File: config.mk
export PLATFORM = ihp-sg13g2
export DESIGN_NAME = timer_interrupt_controller
export DESIGN_NICKNAME = d
export VERILOG_FILES = /design/src/rtl/timer_interrupt_controller.sv
export SDC_FILE = /design/constraint.sdc
export NUM_CORES = 1
export LEC_CHECK = 0
export BUFFER_PORTS_ARGS = -buffer_cell sg13g2_buf_2
export CORE_ASPECT_RATIO = 2
export CORE_MARGIN = 20
export CORE_UTILIZATION = 25
export CTS_BUF_LIST = sg13g2_buf_8 sg13g2_buf_16
export DETAILED_ROUTE_END_ITERATION = 8
export MAX_ROUTING_LAYER = Metal4
export PLACE_DENSITY = 0.57
export SLEW_MARGIN = 20
export SYNTH_ARGS = -nofsm -noshare
export SYNTH_HDL_FRONTEND = slang
export SYNTH_SLANG_ARGS = --single-unit
File: constraint.sdc
create_clock -name sysClock -period 1.37 [get_ports sysClock]
set_input_delay 0.2055 -clock sysClock [delete_from_list [all_inputs] [get_ports sysClock]]
set_output_delay 0.2055 -clock sysClock [all_outputs]
set_load 0.1 [all_outputs]
File: src/rtl/timer_interrupt_controller.sv
// -----------------------------------------------------------------------------
// timer_interrupt_controller
//
// Interrupt front end for the shared Timer0/1/2 flag registers. Arbitrates
// the enabled pending flags (TIFR & TIMSK) with the highest bit index winning,
// requests the CPU with the matching vector word address, and on acknowledge
// clears the serviced flag via the TIFR write port and pulses SREG I clear.
// On RETI it pulses SREG I set and holds off new requests for a few cycles.
//
// Ports
//   sysClock           system clock, rising edge
//   rst_n              asynchronous active-low reset
//   TIFR_input[7:0]    current TIFR value
//   TIMSK_input[7:0]   current TIMSK value
//   global_enable      SREG I bit
//   irq_ack            CPU loaded irq_vector into PC (1-cycle pulse)
//   reti               CPU executed RETI (1-cycle pulse)
//   irq_request        interrupt request to the CPU
//   irq_vector         word address of the vector to execute
//   TIFR_data[7:0]     TIFR write value with the serviced bit cleared
//   TIFR_write_enable  1-cycle TIFR write strobe
//   I_clear            1-cycle pulse: clear SREG I
//   I_set              1-cycle pulse: set SREG I
//   in_service         handler executing
// -----------------------------------------------------------------------------
module timer_interrupt_controller #(
    parameter int unsigned ADDR_WIDTH     = 14,
    parameter int unsigned VECTOR_BASE    = 0,
    parameter int unsigned HOLDOFF_CYCLES = 1
) (
    input  logic                  sysClock,
    input  logic                  rst_n,
    input  logic [7:0]            TIFR_input,
    input  logic [7:0]            TIMSK_input,
    input  logic                  global_enable,
    input  logic                  irq_ack,
    input  logic                  reti,
    output logic                  irq_request,
    output logic [ADDR_WIDTH-1:0] irq_vector,
    output logic [7:0]            TIFR_data,
    output logic                  TIFR_write_enable,
    output logic                  I_clear,
    output logic                  I_set,
    output logic                  in_service
);

    typedef enum logic [1:0] {
        ST_IDLE,
        ST_REQUEST,
        ST_SERVICE
    } state_e;

    state_e                state_q, state_d;
    logic [3:0]            holdoff_q, holdoff_d;
    logic [2:0]            idx_q, idx_d;
    logic [ADDR_WIDTH-1:0] vector_q, vector_d;
    logic                  req_q, req_d;
    logic                  we_q, we_d;
    logic [7:0]            data_q, data_d;
    logic                  clr_q, clr_d;
    logic                  set_q, set_d;
    logic                  ins_q, ins_d;

    logic [7:0]            pending;
    logic [2:0]            win_idx;
    logic [ADDR_WIDTH-1:0] win_vector;

    assign pending = TIFR_input & TIMSK_input;

    // Ascending scan: the last set bit seen is the highest index, which has
    // the highest priority (OCF2 at bit 7 down to TOV0 at bit 0).
    always_comb begin
        win_idx = 3'd0;
        for (int i = 0; i < 8; i++) begin
            if (pending[i]) begin
                win_idx = 3'(i);
            end
        end
    end

    // Bit 7 maps to offset 0x008, each lower bit is one 2-word slot further.
    assign win_vector = ADDR_WIDTH'(VECTOR_BASE + 32'd8 + 32'd2 * (32'd7 - 32'(win_idx)));

    always_comb begin
        // NOTE: every variable gets a default before the case so no path
        // leaves it unassigned; otherwise synthesis infers a latch.
        state_d   = state_q;
        holdoff_d = holdoff_q;
        idx_d     = idx_q;
        vector_d  = vector_q;
        req_d     = req_q;
        ins_d     = ins_q;
        // Strobes and write data default low so they last exactly one cycle.
        we_d      = 1'b0;
        data_d    = 8'd0;
        clr_d     = 1'b0;
        set_d     = 1'b0;

        case (state_q)
            ST_IDLE: begin
                if (holdoff_q != 4'd0) begin
                    holdoff_d = holdoff_q - 4'd1;
                end else if (global_enable && (pending != 8'd0)) begin
                    idx_d    = win_idx;
                    vector_d = win_vector;
                    req_d    = 1'b1;
                    state_d  = ST_REQUEST;
                end
            end
            ST_REQUEST: begin
                // Acknowledge takes precedence over a withdraw in the same cycle.
                if (irq_ack) begin
                    req_d   = 1'b0;
                    we_d    = 1'b1;
                    data_d  = TIFR_input & ~(8'd1 << idx_q);
                    clr_d   = 1'b1;
                    ins_d   = 1'b1;
                    state_d = ST_SERVICE;
                end else if (!pending[idx_q] || !global_enable) begin
                    req_d     = 1'b0;
                    holdoff_d = 4'd0;
                    state_d   = ST_IDLE;
                end
            end
            ST_SERVICE: begin
                if (reti) begin
                    set_d     = 1'b1;
                    ins_d     = 1'b0;
                    holdoff_d = 4'(HOLDOFF_CYCLES);
                    state_d   = ST_IDLE;
                end
            end
            default: begin
                state_d = ST_IDLE;
            end
        endcase
    end

    // NOTE: sequential state uses non-blocking assignments so every register
    // samples the pre-edge values, independent of statement order.
    always_ff @(posedge sysClock or negedge rst_n) begin
        if (!rst_n) begin
            state_q   <= ST_IDLE;
            holdoff_q <= 4'd0;
            idx_q     <= 3'd0;
            vector_q  <= '0;
            req_q     <= 1'b0;
            we_q      <= 1'b0;
            data_q    <= 8'd0;
            clr_q     <= 1'b0;
            set_q     <= 1'b0;
            ins_q     <= 1'b0;
        end else begin
            state_q   <= state_d;
            holdoff_q <= holdoff_d;
            idx_q     <= idx_d;
            vector_q  <= vector_d;
            req_q     <= req_d;
            we_q      <= we_d;
            data_q    <= data_d;
            clr_q     <= clr_d;
            set_q     <= set_d;
            ins_q     <= ins_d;
        end
    end

    assign irq_request       = req_q;
    assign irq_vector        = vector_q;
    assign TIFR_data         = data_q;
    assign TIFR_write_enable = we_q;
    assign I_clear           = clr_q;
    assign I_set             = set_q;
    assign in_service        = ins_q;

endmodule

Yosys cells after proc, flatten, opt, wreduce, memory -nomap -nowiden
Index checks and enable logic that the tools add are counted.

Add/sub/neg operators: 3. $mul: 0. Div/mod/pow operators: 0. Magnitude comparators: 1. Equal/unequal tests: 10. Shift-type cells: 1. Multiplexer cells: 34. Bitwise gates (word level): 4. Reduce and logical (&&, ||, !) cells: 15.

Operators with widths (number): bitwise AND 8 bit (2); two-way mux 4 bit (4); two-way mux 8 bit (2); two-way mux 3 bit (5); != test 2 bit (second input constant) (7); two-way mux 1 bit (12); two-way mux 2 bit (6); case mux 4 bit (3 select lines) (1); NOT 8 bit (1); AND reduction 4 bit (2); nonzero test 8 bit (1); left shift 1 x 3 -> 8 bit (first input constant) (1); adder 5 x 5 -> 6 bit (first input constant) (1); case mux 2 bit (3 select lines) (1); AND reduction 3 bit (2); AND reduction 5 bit (1); less-than comparator 3 x 4 -> 1 bit (second input constant) (1); case mux 1 bit (2 select lines) (2); nonzero test 2 bit (2); nonzero test 4 bit (1); subtractor 3 x 3 -> 4 bit (first input constant) (1); subtractor 4 x 1 -> 4 bit (second input constant) (1); binary-select mux 1 bit (select 3 bit) (1); != test 3 bit (second input constant) (1); other kinds (8) (9).

Bits in registers: 35. Latch bits: 0. RAM bits: 0. Memory bits (read-only): 0. Input port bits: 21. Output and inout port bits: 27. Logic and storage cells: 77. Memories: 0.

Longest topological paths before layout
Gate-level depths: netlist of the first run.

Depth after elaboration: 10. Depth in mapped cells: 6. Mapped depth without buffers: 5.

Least setup slack after synthesis of the first run
Ideal clock, no wire load.

Kind: reg-to-output. From: register I_clear (netlist name). To: output TIFR_write_enable. Data arrival time: 0.860 ns. Required time: 1.165 ns. Path slack: 0.304 ns. Cell stages (with the launch flop): 2. Buffers on the path: 1. Cells stage by stage: dfrbpq_1 -> buf_1.

RTL lines: end, declared (line 41) `output logic TIFR_write_enable,`.

Worst setup path after layout of the first run
From: register idx_q[1]. To: register req_q, in the netlist irq_request.

Longest elaborated chain between the ends: 6.

Ends and longest elaborated chain: start, declared (line 55) `logic [2:0] idx_q, idx_d;`; start signal, assigned (line 156) `idx_q <= idx_d;`; binary-select mux 1 bit (select 3 bit) (line 119) `end else if (!pending[idx_q] || !global_enable) begin`; two-way mux 1 bit (not written as such) (line 119); logical NOT 1 bit (line 119); logical OR 1 bit (line 119); != test 3 bit (no source line); AND reduction 4 bit (no source line); end signal, assigned (line 158) `req_q <= req_d;`; end, declared (line 57) `logic req_q, req_d;`.

Every way passes these cells. The select of a mux whose other input is x is not followed. A chain may end at the register's enable or synchronous reset.

==> flow_summary.json, run 1 <==
{
  "cts_buffer_depth": 2,
  "top_level_ports": 48,
  "drt_wl_total_microns": 5200,
  "p_leak_nw": 385,
  "endpoint_kind": "register",
  "clkTransAtPathRegs_ns": 0.03,
  "grt_pass1_vias": 1213,
  "r2r_setup_slack_ns": 0.20,
  "grt_pass1_wl_microns": 8140,
  "worst_pin_slew_ns": 0.222,
  "cts_tree": "done",
  "ys_ff_latch": 24,
  "hp-class": "input port to register",
  "powerDensity_nw_per_um2": 1060,
  "cts_sinks": 24,
  "dpl.cell_count": 194,
  "hpwl_microns": 4450,
  "yosysWarnings": 1,
  "hold_buffers": 0,
  "tap_cells": 0,
  "die_x_microns": 108,
  "drv_fanout": 0,
  "worstSetupPathType": "register to register",
  "skew_ns": 0.00230,
  "htree_levels": 2,
  "area_growth_pct": 21.0,
  "synth_top_area_share_pct": 50.7,
  "setup_viol": 0,
  "start_util_pct": 25.9,
  "relSlewSlack_pct": 91.1,
  "start_kind": "register",
  "drive_gt1_share_pct": 22.1,
  "fin_setup_tns_ns": 0,
  "cap_violations": 0,
  "yosys.area.top_type": "dfrbpq_1",
  "antenna_found_initial": 0,
  "final-hold-violation-count": 0,
  "drc_errors": 0,
  "diodes": 0,
  "yosysSeqAreaShare_pct": 50.7,
  "io_buffers": 37,
  "final_core_util_pct": 31.4,
  "wl_per_cell_microns": 26.1,
  "cp_max_fo": 6,
  "fin_crit_sh_pct": 85.3,
  "core_sq_um": 8950,
  "first_iter_violations": 58,
  "synth_common_cells": "dfrbpq_1, buf_1, nand2_1, nor2_1, o21ai_1",
  "via_per_inst": 5.66,
  "rr_worst_depth": 6,
  "cts_inserted_buffers": 5,
  "post-route-min-period_ns": 1.17,
  "cts-resized-gates": 0,
  "clock.fmax_mhz": 856,
  "synth.avg_cell_area_sq_um": 15.5,
  "rsz0062_at_grt": "no",
  "syn_area_sq_um": 2320,
  "worstPathRequired_ns": 1.38,
  "gp_congestion": 0.671,
  "num_rows": 35,
  "netlist_top_cells_area": "dfrbpq_1, o21ai_1, buf_1",
  "min_path_cells": 2,
  "via_count": 1127,
  "die-area_sq_um": 19100,
  "nets": 222,
  "firstDrtPassIters": 4,
  "status": "finished clean",
  "synth.distinct_cells": 27,
  "clk_latency_ns": 0.14,
  "grt_max_degree": 9,
  "synth_cells": 150,
  "cp_data_arrival_time_ns": 1.18,
  "yosys_most_used_dff": "dfrbpq_1",
  "die_h_microns": 176,
  "grt_use_total_pct": 5.72,
  "synth.most_common_cell": "dfrbpq_1",
  "fin_cells": 199,
  "cts-root-buf": "buf_8",
  "cts_setup_buffers": 0,
  "peakVddDrop_uv": 3370,
  "grt-ovfl-total": 0,
  "antenna_left": 0,
  "drv_slew": 0
}
-- layout make-up --
class | count | area, sq um
Fill cell | 643 | 6150
Multi-Input combinational cell | 97 | 936
Inverter | 11 | 61.7
Timing Repair Buffer | 52 | 445
Sequential cell | 24 | 1180
Tie cell | 10 | 72.6
Clock buffer | 5 | 118
-- kinds of logic after synthesis --
family | count (synthesis) | synth area share [%]
simple gates | 57 | 21.1
xor+xnor | 1 | 0.626
mux | 1 | 1.64
other cells | 1 | 0.313
buf+inv | 28 | 8.68
compound gates | 38 | 17.0
flops | 24 | 50.7
-- path summary, 6_finish.rpt --
| check | start | end |
|---|---|---|
| min in group asynchronous | rst_n | irq_vector[1] |
| min reg2reg | holdoff_q[3] | holdoff_q[3] |
| max in group asynchronous | rst_n | TIFR_data[4] |
| max | idx_q[1] | irq_request |
| max reg2reg | idx_q[1] | irq_request |
| min | TIFR_input[1] | TIFR_data[1] |
-- layer usage --
| metal | vias up | track usage (%) | routed length (microns) |
|---|---|---|---|
| Metal4 | 0 | 0 | 83 |
| Metal2 | 494 | 11.6 | 3060 |
| Metal1 | 615 | - | - |
| Metal5 | - | - | 0 |
| Metal3 | 18 | 5.57 | 2050 |
-- power breakdown --
part	switching, mW	total [mW]	internal [mW]
sequential	0.0973	1.32	1.22
combinational	0.895	1.24	0.341
clock	0.161	0.430	0.269
-- worst max-delay path, stage by stage (launching register included) --
cell	delay (ns)
dfrbpq_1	0.23
inv_2	0.07
mux4_1	0.23
a221oi_1	0.16
buf_1	0.16
a21oi_1	0.09
o21ai_1	0.09
-- metrics by stage --
stage          setup slack (ns)  hold slack (ns)  cell area (sq um)  power [mW]
3_3_place_gp              0.188            0.282               2690        2.56
5_1_grt                   0.110            0.224               2810        3.13
4_1_cts                   0.197            0.225               2810        3.00
3_5_place_dp              0.177            0.279               2690        2.57
6_report                  0.202            0.232               2810        2.98
2_1_floorplan             0.304            0.265               2390        2.30
-- layout by cell type (no fill, tap or decap), types with 4 or more instances in the layout --
cell type,instances
a22oi_1,7
a221oi_1,4
a21o_1,4
and2_1,6
o21ai_1,14
buf_1,15
nor2_1,14
nand2_1,15
buf_2,37
inv_1,10
nand2b_1,5
dfrbpq_1,24
tielo,10
buf_8,5
a21oi_1,9
-- sequential cells by signal, indices dropped and copies added (netlist names) --
name         count
irq_vector       4
in_service       1
idx_q            2
state_q          2
irq_request      1
I_clear          1
I_set            1
holdoff_q        4
TIFR_data        8
(Power assumes the default switching activity.)
==> run 2: changes to the inputs <==
--- a/config.mk
+++ b/config.mk
@@ -9,11 +9,10 @@
 export CORE_ASPECT_RATIO = 2
 export CORE_MARGIN = 20
 export CORE_UTILIZATION = 25
-export CTS_BUF_LIST = sg13g2_buf_8 sg13g2_buf_16
 export DETAILED_ROUTE_END_ITERATION = 8
 export MAX_ROUTING_LAYER = Metal4
-export PLACE_DENSITY = 0.57
 export SLEW_MARGIN = 20
 export SYNTH_ARGS = -nofsm -noshare
 export SYNTH_HDL_FRONTEND = slang
 export SYNTH_SLANG_ARGS = --single-unit
+export TNS_END_PERCENT = 30
==> run 2 against run 1 <==
Net effect: via count down 2.1%; global-route usage down 0.21 points; sequential share of layout area up 0.88 points; largest cell class unchanged; core utilization down 0.65 points; highest routed layer unchanged.
==> flow_summary.json, run 2 (same netlist as run 1, synthesis figures left out) <==
{
  "status": "finished clean",
  "num_rows": 35,
  "nets": 220,
  "post-route-min-period_ns": 1.18,
  "drt_wl_total_microns": 5090,
  "worstSetupPathType": "register to register",
  "crit_slowest_cell": "nor4_1",
  "via_per_inst": 5.60,
  "final-hold-violation-count": 0,
  "grt_pass1_wl_microns": 7830,
  "tap_cells": 0,
  "fin_area_sq_um": 2750,
  "gp_congestion": 0.663,
  "grt_max_degree": 9,
  "clock.fmax_mhz": 849,
  "critPathBufInv": 1,
  "worst_pin_slew_ns": 0.299,
  "powerDensity_nw_per_um2": 1020,
  "peakVddDrop_uv": 6830,
  "area_growth_pct": 18.5,
  "endpoint_kind": "register",
  "clk_latency_ns": 0.19,
  "multi_input_area_sq_um": 936,
  "crit_chain": "nor4_1 > nand3_1 > buf_1 > a21o_1",
  "cp_data_arrival_time_ns": 1.26,
  "clkTransAtPathRegs_ns": 0.04,
  "r2r_setup_slack_ns": 0.19,
  "htree_levels": 2,
  "worstPathRequired_ns": 1.45,
  "antenna_left": 0,
  "relSlewSlack_pct": 88.1,
  "hp-class": "input port to register",
  "skew_ns": 0.00429,
  "placed_area_sq_um": 2660,
  "fillCellCount": 624,
  "layout_common_cells": "buf_2, dfrbpq_1, nand2_1",
  "drv_slew": 0,
  "fin_crit_sh_pct": 86.0,
  "die_x_microns": 108,
  "layout_commonest_cell": "buf_2",
  "wl_per_cell_microns": 25.9,
  "final_core_util_pct": 30.7,
  "die_h_microns": 176,
  "firstDrtPassIters": 4,
  "critPathTopFamily": "simple AND/OR/NAND/NOR gates",
  "drc_errors": 0,
  "diodes": 0,
  "cts_sinks": 24,
  "cts-resized-gates": 0,
  "drive_gt1_share_pct": 22.8,
  "cap_violations": 0,
  "setup_viol": 0,
  "fin_cells": 197,
  "largest_reg_flops": 8,
  "cts_inserted_buffers": 5,
  "cp_max_fo": 6,
  "start_kind": "register",
  "via_count": 1103,
  "cts-root-buf": "buf_4",
  "top_level_ports": 48,
  "antenna_found_initial": 0,
  "seq_area_sq_um": 1180,
  "fin_setup_tns_ns": 0,
  "drv_fanout": 0,
  "rsz0062_at_grt": "no",
  "grt_use_total_pct": 5.50,
  "die-area_sq_um": 19100,
  "cts_buffer_depth": 2,
  "grt_pass1_vias": 1175,
  "io_buffers": 37,
  "max_stage_delay_ns": 0.30,
  "dpl.cell_count": 190,
  "hold_buffers": 0,
  "hpwl_microns": 4360,
  "start_util_pct": 25.9,
  "cts_setup_buffers": 0,
  "grt-ovfl-total": 0,
  "p_leak_nw": 393,
  "first_iter_violations": 59,
  "cts_tree": "done",
  "core_sq_um": 8950
}
## run 2: through the flow
step | power (mW) | hold WS (ns) | setup WS [ns]
floorplan | 2.30 | 0.265 | 0.304
global placement | 2.54 | 0.279 | 0.0759
detailed placement | 2.55 | 0.280 | 0.0463
CTS | 2.83 | 0.174 | 0.0793
global route | 2.96 | 0.164 | 0.0587
finish | 2.82 | 0.181 | 0.192
## run 2: power by group
| part | internal [mW] | switching [mW] |
|---|---|---|
| clock | 0.134 | 0.137 |
| combinational | 0.339 | 0.901 |
| sequential | 1.22 | 0.0895 |
| total | 1.69 | 1.13 |
## run 2: final timing paths
path,from,endpoint,depth (start not counted)
min in group asynchronous,rst_n,irq_vector[4],1
hold reg to reg,irq_vector[4],irq_vector[4],2
setup reg to reg,holdoff_q[1],irq_vector[2],4
max in group asynchronous,rst_n,state_q[0],2
setup / recovery,holdoff_q[1],irq_vector[2],4
hold / removal,TIFR_input[1],TIFR_data[1],2
## run 2: final cells by class
class                   instances  share of cell area (%)
inverters                      11                    2.24
clock buffers                   5                    2.64
multi-input cells              97                    34.0
flip-flops and latches         24                    42.7
tie cells                      10                    2.64
repair buffers                 50                    15.7
## run 2: layer usage
layer,GRT usage [%],vias up,routed length (microns)
Metal3,5.25,18,2030
Metal2,11.4,479,2930
Metal1,-,606,-
Metal4,0,0,130
Metal5,-,-,0
==> run 3: changes to the inputs <==
==> constraint.sdc (replaced) <==
create_clock -name sysClock -period 1.33 [get_ports sysClock]
set_input_delay 0.1995 -clock sysClock [delete_from_list [all_inputs] [get_ports sysClock]]
set_output_delay 0.1995 -clock sysClock [all_outputs]
set_load 0.1 [all_outputs]
==> run 3 against run 2 <==
Net effect: hold slack lost 0.0067 ns; core utilization shrank 0.081 points; sequential share of layout area grew 0.11 points; design area shrank 0.26%; clock-buffer cell count is the same; first-iteration DRC count shrank 22%; combinational power is essentially flat; sequential power grew 4%; critical path depth grew 1; setup slack lost 0.036 ns; clock power grew 5%; via count grew 1.5%; largest power group unchanged.
==> flow_summary.json, run 3 (same netlist as run 1, synthesis figures left out) <==
{
  "grt_max_degree": 9,
  "grt-ovfl-total": 0,
  "start_util_pct": 25.9,
  "drc_errors": 0,
  "num_rows": 35,
  "start_kind": "register",
  "fin_cells": 196,
  "nets": 219,
  "cap_violations": 0,
  "dpl.cell_count": 190,
  "first_iter_violations": 46,
  "seq_area_sq_um": 1180,
  "fin_setup_tns_ns": 0,
  "crit_slowest_cell": "nor4_1",
  "peakVddDrop_uv": 9210,
  "grt_use_total_pct": 5.66,
  "placed_area_sq_um": 2660,
  "cts_sinks": 24,
  "cts_setup_buffers": 0,
  "timing.hold.ws_ns": 0.174,
  "largest_reg_flops": 8,
  "clock.fmax_mhz": 852,
  "antenna_found_initial": 0,
  "worstSetupPathType": "register to register",
  "max_stage_delay_ns": 0.28,
  "cp_data_arrival_time_ns": 1.25,
  "tap_cells": 0,
  "antenna_left": 0,
  "diodes": 0,
  "p_seq_share_pct": 46.4,
  "worstPathRequired_ns": 1.41,
  "grt_pass1_vias": 1165,
  "post-route-min-period_ns": 1.17,
  "internal_power_mw": 1.74,
  "setup_viol": 0,
  "hp-class": "input port to register",
  "die_x_microns": 108,
  "relSlewSlack_pct": 88.8,
  "multi_input_area_sq_um": 936,
  "hpwl_microns": 4460,
  "endpoint_kind": "register",
  "status": "finished clean",
  "wl_per_cell_microns": 26.4,
  "switching_share_pct": 40.2,
  "cts_buffer_depth": 2,
  "die-area_sq_um": 19100,
  "pre_cts_ws_ns": 0.0392,
  "cp_max_fo": 6,
  "die_h_microns": 176,
  "io_buffers": 37,
  "power_frac_comb_pct": 43.8,
  "layout_commonest_cell": "buf_2",
  "cts-root-buf": "buf_4",
  "grt_pass1_wl_microns": 8020,
  "cts_tree": "done",
  "htree_levels": 2,
  "fin_area_sq_um": 2740,
  "clkTransAtPathRegs_ns": 0.05,
  "area_growth_pct": 18.2,
  "gp_congestion": 0.663,
  "setup_slack_ns": 0.156,
  "drv_fanout": 0,
  "final-hold-violation-count": 0,
  "cts-resized-gates": 0,
  "crit_chain": "nor4_1 > nand3_1 > buf_1 > nor2_1 > a21oi_1",
  "fin_crit_sh_pct": 88.2,
  "clk_latency_ns": 0.19,
  "pwr-share-clk_pct": 9.8,
  "drv_slew": 0,
  "core_sq_um": 8950,
  "fillCellCount": 649,
  "via_per_inst": 5.71,
  "drt_wl_total_microns": 5180,
  "skew_ns": 0.00617,
  "cts_inserted_buffers": 5,
  "layout_common_cells": "buf_2, dfrbpq_1, nand2_1",
  "drive_gt1_share_pct": 23.0,
  "via_count": 1120,
  "p_leak_nw": 391,
  "rsz0062_at_grt": "no",
  "top_level_ports": 48,
  "worst_pin_slew_ns": 0.280,
  "firstDrtPassIters": 4,
  "power.switching_mw": 1.17,
  "hold_buffers": 0,
  "powerDensity_nw_per_um2": 1060
}
## run 3: changes by cell type in the layout (fill, tap and decap cells not counted), sizes merged
cell and change:
buf -1
## run 3: cell type report
cell class,instances,share of cell area [%]
Sequential cell,24,42.9
Multi-Input combinational cell,97,34.1
Timing Repair Buffer,49,15.5
Clock buffer,5,2.65
Tie cell,10,2.65
Inverter,11,2.25
## run 3: worst paths after layout
| check | startpoint | end | slack (ns) | cells after the start |
|---|---|---|---|---|
| worst min register to register | in_service | in_service | 0.30 | 2 |
| worst min-delay path | TIFR_input[1] | TIFR_data[1] | 0.17 | 2 |
| min in group asynchronous | rst_n | irq_vector[4] | 0.25 | 1 |
| worst max register to register | holdoff_q[1] | irq_vector[3] | 0.16 | 5 |
| worst max-delay path | holdoff_q[1] | irq_vector[3] | 0.16 | 5 |
| max in group asynchronous | rst_n | state_q[0] | 0.77 | 2 |
## run 3: power groups by stage
stage / clock [mW] / sequential [mW] / combinational (mW)
floorplan: 0 / 1.75 / 0.620
global placement: 0 / 1.36 / 1.26
detailed placement: 0 / 1.36 / 1.27
CTS: 0.293 / 1.35 / 1.27
global route: 0.316 / 1.37 / 1.37
finish: 0.285 / 1.35 / 1.27
## run 3: metrics by stage
step | total power [mW] | utilization, %
floorplan | 2.37 | -
global placement | 2.62 | 29.7
detailed placement | 2.63 | 29.7
CTS | 2.91 | 30.5
global route | 3.05 | 30.6
finish | 2.91 | 30.6
## run 3: layer usage
| layer | vias up | share of wire [%] | wire (microns) | global-route usage, % |
|---|---|---|---|---|
| Metal1 | 604 | - | - | - |
| Metal2 | 503 | 60 | 3080 | 12.1 |
| Metal3 | 13 | 39 | 2050 | 5.11 |
| Metal4 | 0 | 0.97 | 50 | 0 |
| Metal5 | - | 0 | 0 | - |
## run 3: worst max-delay path: cells and delay by family (launching register included)
kind / cells / cell delay [ns]
flip-flops: 1 / 0.23
AO/OA/AOI/OAI: 1 / 0.04
AND/OR/NAND/NOR: 3 / 0.63
buffers and inverters: 1 / 0.16
